$ cat src/rtl/baby_loader.sv
// Serial program loader for the Baby store: assembles MSB-first 32-bit lines from a
// byte stream, writes them into the store, checks the frame checksum and restarts the CPU.
module baby_loader #(
    parameter int         WORDS   = 32,
    parameter logic [7:0] HEADER  = 8'hA5,
    parameter int         TIMEOUT = 1000000
) (
    input  logic                     clk,
    input  logic                     resetn,
    input  logic                     rx_valid,
    input  logic [7:0]               rx_data,
    output logic [$clog2(WORDS)-1:0] ram_addr,
    output logic [31:0]              ram_din,
    output logic                     ram_we,
    output logic                     cpu_hold,
    output logic                     start,
    output logic                     busy,
    output logic                     err_csum,
    output logic                     err_timeout
);

    // state  | meaning
    // S_IDLE | waiting for HEADER; CPU runs whatever the store holds unless cpu_hold is set
    // S_DATA | shifting in 4*WORDS data bytes, one store write per completed line
    // S_CSUM | next byte is compared with the running 8-bit sum of all data bytes

    localparam int            AW        = $clog2(WORDS);
    localparam int            TW        = $clog2(TIMEOUT + 1);
    localparam logic [AW-1:0] LAST_LINE = AW'(WORDS - 1);
    localparam logic [TW-1:0] TMR_LOAD  = TW'(TIMEOUT - 1);

    typedef enum logic [1:0] {
        S_IDLE = 2'd0,
        S_DATA = 2'd1,
        S_CSUM = 2'd2
    } state_t;

    state_t         state, state_d;
    logic [1:0]     byte_cnt, byte_cnt_d;
    logic [AW-1:0]  line, line_d;
    logic [7:0]     sum, sum_d;
    logic [23:0]    word, word_d;
    logic [TW-1:0]  tmr, tmr_d;
    logic [AW-1:0]  addr_d;
    logic [31:0]    din_d;
    logic           we_d, hold_d, start_d, busy_d, ecs_d, eto_d;

    always_ff @(posedge clk or negedge resetn) begin
        if (!resetn) begin
            state       <= S_IDLE;
            byte_cnt    <= '0;
            line        <= '0;
            sum         <= '0;
            word        <= '0;
            tmr         <= '0;
            ram_addr    <= '0;
            ram_din     <= '0;
            ram_we      <= 1'b0;
            cpu_hold    <= 1'b0;
            start       <= 1'b0;
            busy        <= 1'b0;
            err_csum    <= 1'b0;
            err_timeout <= 1'b0;
        end else begin
            state       <= state_d;
            byte_cnt    <= byte_cnt_d;
            line        <= line_d;
            sum         <= sum_d;
            word        <= word_d;
            tmr         <= tmr_d;
            ram_addr    <= addr_d;
            ram_din     <= din_d;
            ram_we      <= we_d;
            cpu_hold    <= hold_d;
            start       <= start_d;
            busy        <= busy_d;
            err_csum    <= ecs_d;
            err_timeout <= eto_d;
        end
    end

    always_comb begin
        state_d    = state;
        byte_cnt_d = byte_cnt;
        line_d     = line;
        sum_d      = sum;
        word_d     = word;
        tmr_d      = tmr;
        addr_d     = ram_addr;
        din_d      = ram_din;
        we_d       = 1'b0;
        hold_d     = cpu_hold;
        start_d    = 1'b0;
        busy_d     = busy;
        ecs_d      = err_csum;
        eto_d      = err_timeout;

        case (state)
            S_IDLE: begin
                if (rx_valid && rx_data == HEADER) begin
                    state_d    = S_DATA;
                    byte_cnt_d = '0;
                    line_d     = '0;
                    sum_d      = '0;
                    word_d     = '0;
                    tmr_d      = TMR_LOAD;
                    busy_d     = 1'b1;
                    hold_d     = 1'b1;
                    ecs_d      = 1'b0;
                    eto_d      = 1'b0;
                end
            end

            S_DATA: begin
                if (rx_valid) begin
                    word_d     = {word[15:0], rx_data};
                    sum_d      = sum + rx_data;
                    byte_cnt_d = byte_cnt + 2'd1;
                    tmr_d      = TMR_LOAD;
                    if (byte_cnt == 2'd3) begin
                        we_d   = 1'b1;
                        addr_d = line;
                        din_d  = {word, rx_data};
                        line_d = line + AW'(1);
                        if (line == LAST_LINE)
                            state_d = S_CSUM;
                    end
                end else if (tmr == '0) begin
                    state_d = S_IDLE;
                    busy_d  = 1'b0;
                    eto_d   = 1'b1;
                end else begin
                    tmr_d = tmr - TW'(1);
                end
            end

            S_CSUM: begin
                if (rx_valid) begin
                    state_d = S_IDLE;
                    busy_d  = 1'b0;
                    // cpu_hold drops together with start so the CPU restarts on fresh lines
                    if (rx_data == sum) begin
                        start_d = 1'b1;
                        hold_d  = 1'b0;
                    end else begin
                        ecs_d = 1'b1;
                    end
                end else if (tmr == '0) begin
                    state_d = S_IDLE;
                    busy_d  = 1'b0;
                    eto_d   = 1'b1;
                end else begin
                    tmr_d = tmr - TW'(1);
                end
            end

            default: begin
                state_d = S_IDLE;
            end
        endcase
    end

endmodule

$ cat config.mk
export PLATFORM = ihp-sg13g2
export DESIGN_NAME = baby_loader
export DESIGN_NICKNAME = d
export VERILOG_FILES = /design/src/rtl/baby_loader.sv
export SDC_FILE = /design/constraint.sdc
export NUM_CORES = 1
export LEC_CHECK = 0
export BUFFER_PORTS_ARGS = -buffer_cell sg13g2_buf_4
export CAP_MARGIN = 20
export CORE_AREA = 25 25 188 191
export DETAILED_ROUTE_END_ITERATION = 10
export DIE_AREA = 0 0 213 216
export HOLD_SLACK_MARGIN = 0.12
export SLEW_MARGIN = 0
export SYNTH_ARGS = -nofsm -noshare
export SYNTH_HDL_FRONTEND = slang
export SYNTH_SLANG_ARGS = --single-unit
export TNS_END_PERCENT = 10
$ cat constraint.sdc
create_clock -name clk -period 2.05 [get_ports clk]
set_input_delay 0.41 -clock clk [delete_from_list [all_inputs] [get_ports clk]]
set_output_delay 0.41 -clock clk [all_outputs]
set_load 0.02 [all_outputs]
==> results.cfg, run 1 <==
[timing]
slew_headroom_pct = 84.4
drv_slew = 0
finalCriticalPeriod_ns = 1.73
drv_fanout = 1
hold_viol_final = 0
skew_ns = 0.0109
setup_viol = 0
finalCritPeriodShare_pct = 84.2
tns_ns = 0
worstMarginPinSlew_ns = 0.390
worst_slack_ns = 0.324
fmax_mhz = 579
rsz0062_at_grt = no

[setup_path]
end_kind = flip-flop
critPathLaunchType = flip-flop
critPathSlowestCell = nor4_2
reg2reg_from = tmr[0]
startpoint = tmr[0]
crit_top_cell = nor4_2
cp_max_fo = 8
r2r_end = tmr[3]
rr_worst_depth = 7
cp.required_ns = 2.23
cpPeakStageDelay_ns = 0.36
arrival_ns = 1.91
path_class = flip-flop to flip-flop
r2r_slack_ns = 0.32
endpoint = tmr[3]
crit_chain = nor4_2, and3_1, nand3_1, nor4_2, nor2_1, mux2_1, nand2b_1

[yosys]
yosysWarnings = 1
synth_area_leaders = dfrbpq_1 56%, mux2_1 7.5%, o21ai_1 6.9%
synth.top_cells.by_count = 104 x dfrbpq_1, 76 x nand2_1, 70 x o21ai_1
synth_top_cell_by_area = dfrbpq_1
ys_seq_area_share_pct = 55.7
syn_inst = 516
synth_nets = 527
yosysTopAreaCellShare_pct = 55.7
synth.distinct_cells = 32
ys_ff_latch = 104
yosysMostFrequentCell = dfrbpq_1
ys.flop_type = dfrbpq_1
avgSynthCellArea_sq_um = 17.7
syn_area_sq_um = 9150

[routing]
final_antenna_net_count = 0
metal2_length_mm = 8.50
first_iter_violations = 194
wl_metal3_mm = 7.26
highest_layer = Metal4
wl_per_cell_um = 26.5
dr_wl_metal4_um = 286
detail_route.wirelength_mm = 16.0
drc = 0
vias = 3824
drtPass1Iterations = 4
viasPerCell = 6.32

[clock_tree]
clk_pin_slew_ns = 0.03
h-tree-depth = 4
cts_resized = 0
post-cts-setup-buffers = 0
cts_hold_buffers = 0
clk_path_buf_depth = 2
cts_root_buf = buf_8
cts_buffers = 17
cts_tree = done
cts.sinks = 104
clk_latency_ns = 0.30

[grt]
grt_pass1_vias = 3939
globalRouteTotalUtil_pct = 4.73
grt_max_degree = 17
grt_pass1_wl_mm = 25.5
antenna_found_initial = 0
grt_overflow_total = 0

[die]
initial_utilization_pct = 34.7
fp.coreArea_sq_um = 26400
well_tap_count = 0
row_count = 43
die_x_um = 213
fp.dieArea_sq_um = 46000
die_h_um = 216
pin_count = 54

[min_path]
hold_path.class = flip-flop to flip-flop

[place]
placed_cells = 580
preCtsSetupSlack_ns = 0.247
numPortBuffers = 53
gp_congestion = 0.491
dp_hpwl_mm = 12.6

[layout]
multiInputGateArea_sq_um = 3590
fillers = 1597
fin_cells = 605
finalNetCount = 610
area_growth_pct = 17.6
final_core_util_pct = 40.8
antenna_cells = 0
regArea_sq_um = 5090
final_layout_size_suffix_gt1_share_pct = 13.4

[flow_run]
cap_violations = 0

[power_and_ir_drop]
ir_worst_vdd_mv = 7.54
p_per_area_nw_per_um2 = 539
p_total_mw = 5.81
leakage_nw = 1040

[outcome]
violations = fanout limit
outcome = finished, violations left
metrics by stage:
stage / hold slack (ns) / cell area, sq um
global route: 0.304 / 10800
global placement: 0.274 / 9970
finish: 0.286 / 10800
floorplan: 0.262 / 9150
detailed placement: 0.282 / 9970
CTS: 0.291 / 10800
cells in the final DEF, fill, tap and decap left out:
cell and instances:
dfrbpq_1 104, nand2_1 76, o21ai_1 70, buf_4 53, buf_1 46, mux2_1 38, nor2_1 32, inv_1 30
a21oi_1 20, buf_16 16, nor3_1 14, a21o_1 13, a22oi_1 12, xnor2_1 11, nand3_1 11, nor2b_1 8
and2_1 7, or2_1 6, nand4_1 4, nand2b_1 4, nor4_1 4, xor2_1 3, nor4_2 3, or2_2 3
nand3b_1 3, or3_1 3, buf_8 3, a221oi_1 2, buf_2 2, and3_1 1, and4_1 1, or4_2 1
or4_1 1
layout make-up:
class                           count  area share [%]
Sequential cell                   104            47.3
Multi-Input combinational cell    351            33.4
Inverter                           22            1.11
Clock buffer                       17            6.96
Timing Repair Buffer              103            10.9
Clock inverter                      8           0.404
power by group:
part | internal [mW] | switching, mW | total (mW)
Combinational | 0.356 | 0.390 | 0.746
Sequential | 3.13 | 0.180 | 3.31
Clock | 1.18 | 0.574 | 1.75
worst max-delay path, delay by kind of cell (launching register included):
kind / cells / cell delay [ns]
muxes: 1 / 0.13
DFF: 1 / 0.22
and+or+nand+nor: 6 / 1.25
how the worst min path moves through the flow:
| stage | from | endpoint | cells past startpoint |
|---|---|---|---|
| floorplan | word[16] | word[16] | 2 |
| global placement | word[17] | word[17] | 2 |
| detailed placement | word[20] | word[20] | 2 |
| CTS | word[20] | word[20] | 2 |
| global route | rx_data[0] | sum[0] | 3 |
| finish | word[20] | word[20] | 2 |
registers in the layout (all words and copies together) (netlist names):
signal / flops
busy: 1
state: 2
ram_din: 32
err_csum: 1
word: 24
ram_we: 1
line: 5
ram_addr: 5
err_timeout: 1
cpu_hold: 1
start: 1
byte_cnt: 2
sum: 8
tmr: 20
cell families (layout without fill, tap and decap cells):
family          count (synthesis)  in the layout  share of synthesized area, %
flops                         104            104                          55.7
xor+xnor                       14             14                          2.22
buf+inv                        61            150                          5.11
mux                            38             38                          7.53
compound gates                117            117                          12.5
simple gates                  182            182                          17.0
metal layers:
| layer | global-route usage (%) | vias to the layer above |
|---|---|---|
| Metal1 | - | 2012 |
| Metal4 | 0.0280 | 0 |
| Metal5 | 0 | - |
| Metal3 | 7.58 | 53 |
| Metal2 | 11.7 | 1759 |
Note: power is estimated with default switching activity, not from simulation.
==> inputs of run 2 (changes only) <==
clock period = 1.7 ns   (was 2.05 ns; I/O delays follow)
==> results.cfg, run 2 (synthesis gave the netlist of run 1 again) <==
[clock_tree]
cts_resized = 0
h-tree-depth = 4
cts_hold_buffers = 0
clk_latency_ns = 0.30
cts.sinks = 104
cts_root_buf = buf_8
cts_tree = done
cts_buffers = 17
clk_path_buf_depth = 2
clk_pin_slew_ns = 0.03
post-cts-setup-buffers = 0

[grt]
grt_pass1_vias = 4031
globalRouteTotalUtil_pct = 4.83
antenna_found_initial = 0
grt_pass1_wl_mm = 26.2
grt_max_degree = 17
grt_overflow_total = 0

[routing]
first_iter_violations = 170
metal2_length_mm = 8.70
wl_per_cell_um = 26.4
final_antenna_net_count = 0
detail_route.wirelength_mm = 16.3
viasPerCell = 6.25
highest_layer = Metal4
vias = 3855
dr_wl_metal4_um = 283
drtPass1Iterations = 4
wl_metal3_mm = 7.34
drc = 0

[layout]
regArea_sq_um = 5090
final_core_util_pct = 41.1
area_growth_pct = 18.4
multiInputGateArea_sq_um = 3590
top_regs = ram_din: 32 flops, word: 24 flops, tmr: 20 flops
finalNetCount = 622
final_layout_size_suffix_gt1_share_pct = 13.8
mostFrequentLayoutCells = 104 x dfrbpq_1, 76 x nand2_1, 70 x o21ai_1, 54 x buf_4, 54 x buf_1
antenna_cells = 0
fillers = 1597
mostFrequentLayoutCell = dfrbpq_1
regMostFlops = ram_din
largest_reg_flops = 32

[die]
initial_utilization_pct = 34.7
row_count = 43
die_x_um = 213
fp.dieArea_sq_um = 46000
well_tap_count = 0
fp.coreArea_sq_um = 26400
pin_count = 54
die_h_um = 216

[outcome]
violations = fanout limit
outcome = finished, violations left

[power_and_ir_drop]
ir_worst_vdd_mv = 8.15
p_seq_share_pct = 56.7
p_per_area_nw_per_um2 = 647
leakage_nw = 1040
p_sw_mw = 1.39
combinationalPowerShare_pct = 12.9
power.share.clock_pct = 30.4
swShare_pct = 19.8
internal_power_mw = 5.62

[setup_path]
path_class = flip-flop to flip-flop
rr_worst_depth = 7
crit_buf_inv = 1
cp_top_family = simple AND/OR/NAND/NOR gates
worstSetupPathDepth = 7
cpPeakStageDelay_ns = 0.23
arrival_ns = 1.60
cp_max_fo = 6
critPathSlowestCell = dfrbpq_1
crit_chain = nor4_2, buf_1, nand3_1, nor4_1, nor2b_1, nand2_1, o21ai_1
cp.required_ns = 1.87
end_kind = flip-flop
critPathLaunchType = flip-flop

[place]
dp_hpwl_mm = 12.7
numPortBuffers = 53
gp_congestion = 0.492

[timing]
drv_fanout = 1
worstMarginPinSlew_ns = 0.337
tns_ns = 0
drv_slew = 0
finalCriticalPeriod_ns = 1.43
slew_headroom_pct = 86.6
hold_viol_final = 0
fmax_mhz = 697
hold_slack_ns = 0.242
skew_ns = 0.00475
rsz0062_at_grt = no
finalCritPeriodShare_pct = 84.3
setup_viol = 0

[flow_run]
cap_violations = 0

[min_path]
hold_path.class = primary input to async pin
## run 2: worst register-to-register path, stage by stage (launching register included)
cell and delay, ns:
dfrbpq_1 0.23, nor4_2 0.19, buf_1 0.13, nand3_1 0.17
nor4_1 0.21, nor2b_1 0.18, nand2_1 0.10, o21ai_1 0.10
## run 2: cell type report
type | count | share of cell area, %
clock buffers | 17 | 6.91
clock inverters | 8 | 0.402
repair buffers | 115 | 11.4
inverters | 22 | 1.10
multi-input cells | 351 | 33.1
flip-flops and latches | 104 | 47.0
## run 2: final timing paths
kind	slack, ns	from	end
worst min register to register	0.29	word[18]	word[18]
worst min-delay path	0.24	resetn	line[0]
worst max-delay path	0.27	tmr[0]	tmr[13]
max in group asynchronous	0.92	resetn	ram_din[5]
min in group clk	0.24	rx_data[3]	word[3]
worst max register to register	0.27	tmr[0]	tmr[13]
## run 2: power by group through the flow
stage               Clock (mW)  Sequential (mW)  Combinational [mW]
finish                    2.13             3.98               0.906
global route              2.26             4.01               0.996
floorplan                    0             3.99               0.550
CTS                       2.16             3.98               0.915
detailed placement           0             4.01               0.905
global placement             0             4.00               0.890
## run 2: through the flow
stage / power [mW] / setup WS (ns) / instances / area, sq um
global route: 7.27 / 0.134 / 617 / 10800
global placement: 4.89 / 0.125 / 592 / 10000
detailed placement: 4.92 / 0.104 / 592 / 10000
floorplan: 4.54 / 0.169 / 516 / 9150
CTS: 7.06 / 0.291 / 617 / 10800
finish: 7.01 / 0.266 / 617 / 10800
## run 2: metal layers
layer / track usage, % / vias to the layer above
Metal1: - / 2042
Metal2: 11.8 / 1760
Metal3: 7.88 / 53
Metal4: 0 / 0
Metal5: 0 / -
==> inputs of run 3 (changes only) <==
clock period = 1.41 ns   (was 1.7 ns; I/O delays follow)
==> results.cfg, run 3 (synthesis gave the netlist of run 1 again) <==
[setup_path]
startpoint = sum[1]
path_class = flip-flop to flip-flop
critPathLaunchType = flip-flop
arrival_ns = 1.49
cp_max_fo = 5
reg2reg_from = sum[1]
rr_worst_depth = 7
r2r_slack_ns = 0.09
r2r_end = sum[7]
cp.required_ns = 1.58
end_kind = flip-flop

[layout]
regMostFlops = ram_din
fin_cells = 643
mostFrequentLayoutCells = 104 x dfrbpq_1, 76 x nand2_1, 70 x o21ai_1, 63 x buf_1, 60 x buf_4
area_growth_pct = 21.9
final_layout_size_suffix_gt1_share_pct = 16.3
mostFrequentLayoutCell = dfrbpq_1
finalNetCount = 648
antenna_cells = 0
largest_reg_flops = 32
top_regs = ram_din: 32 flops, word: 24 flops, tmr: 20 flops
design_area_sq_um = 11200

[routing]
drtPass1Iterations = 4
detail_route.wirelength_mm = 16.6
first_iter_violations = 245
vias = 4023
dr_wl_metal4_um = 290
drc = 0
final_antenna_net_count = 0
metal2_length_mm = 9.07
wl_metal3_mm = 7.28
wl_per_cell_um = 25.9
viasPerCell = 6.26

[die]
fp.coreArea_sq_um = 26400
die_h_um = 216
initial_utilization_pct = 34.7
die_x_um = 213
row_count = 43
fp.dieArea_sq_um = 46000
well_tap_count = 0
pin_count = 54

[timing]
hold_slack_ns = 0.196
drv_slew = 0
fmax_mhz = 759
hold_viol_final = 0
worstMarginPinSlew_ns = 0.303
finalCritPeriodShare_pct = 93.5
setup_viol = 0
worst_slack_ns = 0.0923
drv_fanout = 1
skew_ns = 0.00690
finalCriticalPeriod_ns = 1.32
slew_headroom_pct = 87.9
rsz0062_at_grt = yes

[clock_tree]
h-tree-depth = 4
clk_path_buf_depth = 2
cts_buffers = 17
cts_tree = done
clk_latency_ns = 0.30
cts_root_buf = buf_8
cts.sinks = 104
clk_pin_slew_ns = 0.03
post-cts-setup-buffers = 0

[place]
dp_hpwl_mm = 13.0
numPortBuffers = 53
placed_cells = 618
placed_area_sq_um = 10300
preCtsSetupSlack_ns = -0.113
gp_congestion = 0.486

[outcome]
violations = fanout limit
outcome = finished, violations left

[power_and_ir_drop]
p_per_area_nw_per_um2 = 763
leakage_nw = 1020
ir_worst_vdd_mv = 12.1

[grt]
grt_util_metal2_pct = 12.5
grt_pass1_vias = 4076
globalRouteTotalUtil_pct = 4.99
grt_pass1_wl_mm = 26.9
antenna_found_initial = 0
busiest_layer = Metal2
gr-usage-metal4_pct = 0.0280
metal3_usage_pct = 7.83
grt_max_degree = 17
grt_overflow_total = 0

[min_path]
hold_path.class = primary input to async pin

[flow_run]
cap_violations = 0
run 3: cell types whose count changed in the layout (fill, tap and decap cells not counted):
cell | before | now
a21oi_1 | 20 | 19
a21oi_2 | 0 | 1
buf_1 | 54 | 63
buf_2 | 7 | 15
buf_4 | 54 | 60
buf_8 | 1 | 4
nor3_1 | 14 | 13
nor3_2 | 0 | 1
nor4_1 | 4 | 3
nor4_2 | 3 | 4
run 3: area by class of cell:
cell class              instances  area [sq um]
repair buffers                141          1530
clock buffers                  17           749
inverters                      22           120
clock inverters                 8          43.5
flip-flops and latches        104          5090
fillers                      1585         15200
multi-input cells             351          3610
run 3: routing by layer:
metal / share of wire [%] / up-vias
Metal1: - / 2098
Metal2: 54 / 1859
Metal3: 44 / 66
Metal4: 1.7 / 0
Metal5: 0 / -
run 3: report_power, final:
| group | total, mW | switching (mW) | internal [mW] |
|---|---|---|---|
| Combinational | 1.16 | 0.596 | 0.567 |
| Clock | 2.56 | 0.850 | 1.71 |
| Sequential | 4.78 | 0.240 | 4.54 |
run 3: worst max path at each step:
stage | end | slack, ns | depth (start not counted)
after floorplan | tmr[3] | -0.01 | 9
after global placement | line[3] | -0.07 | 8
after detailed placement | line[3] | -0.11 | 8
after CTS | sum[7] | 0.05 | 7
after global routing | tmr[18] | -0.01 | 8
final | sum[7] | 0.09 | 7
run 3: through the flow:
| step | power, mW | TNS [ns] | utilization, % |
|---|---|---|---|
| global route | 8.84 | -0.0143 | 42.3 |
| CTS | 8.57 | 0 | 42.2 |
| finish | 8.51 | 0 | 42.3 |
| detailed placement | 5.99 | -2.26 | 39.2 |
| floorplan | 5.48 | -0.0232 | - |
| global placement | 5.95 | -1.03 | 39.2 |
run 3: what timing repair did:
action | 4_1_cts | 5_1_grt
gates resized for setup | 0 | 2
hold buffers | 0 | 0
setup endpoints to repair | 0 | 4
hold endpoints to repair | 0 | 0
run 3: worst max-delay path, stage by stage (launching register included):
cell and delay [ns]:
dfrbpq_1 0.23, a22oi_1 0.12, o21ai_1 0.19, a21o_1 0.17
a21oi_1 0.07, or4_1 0.19, or3_1 0.15, a22oi_1 0.07
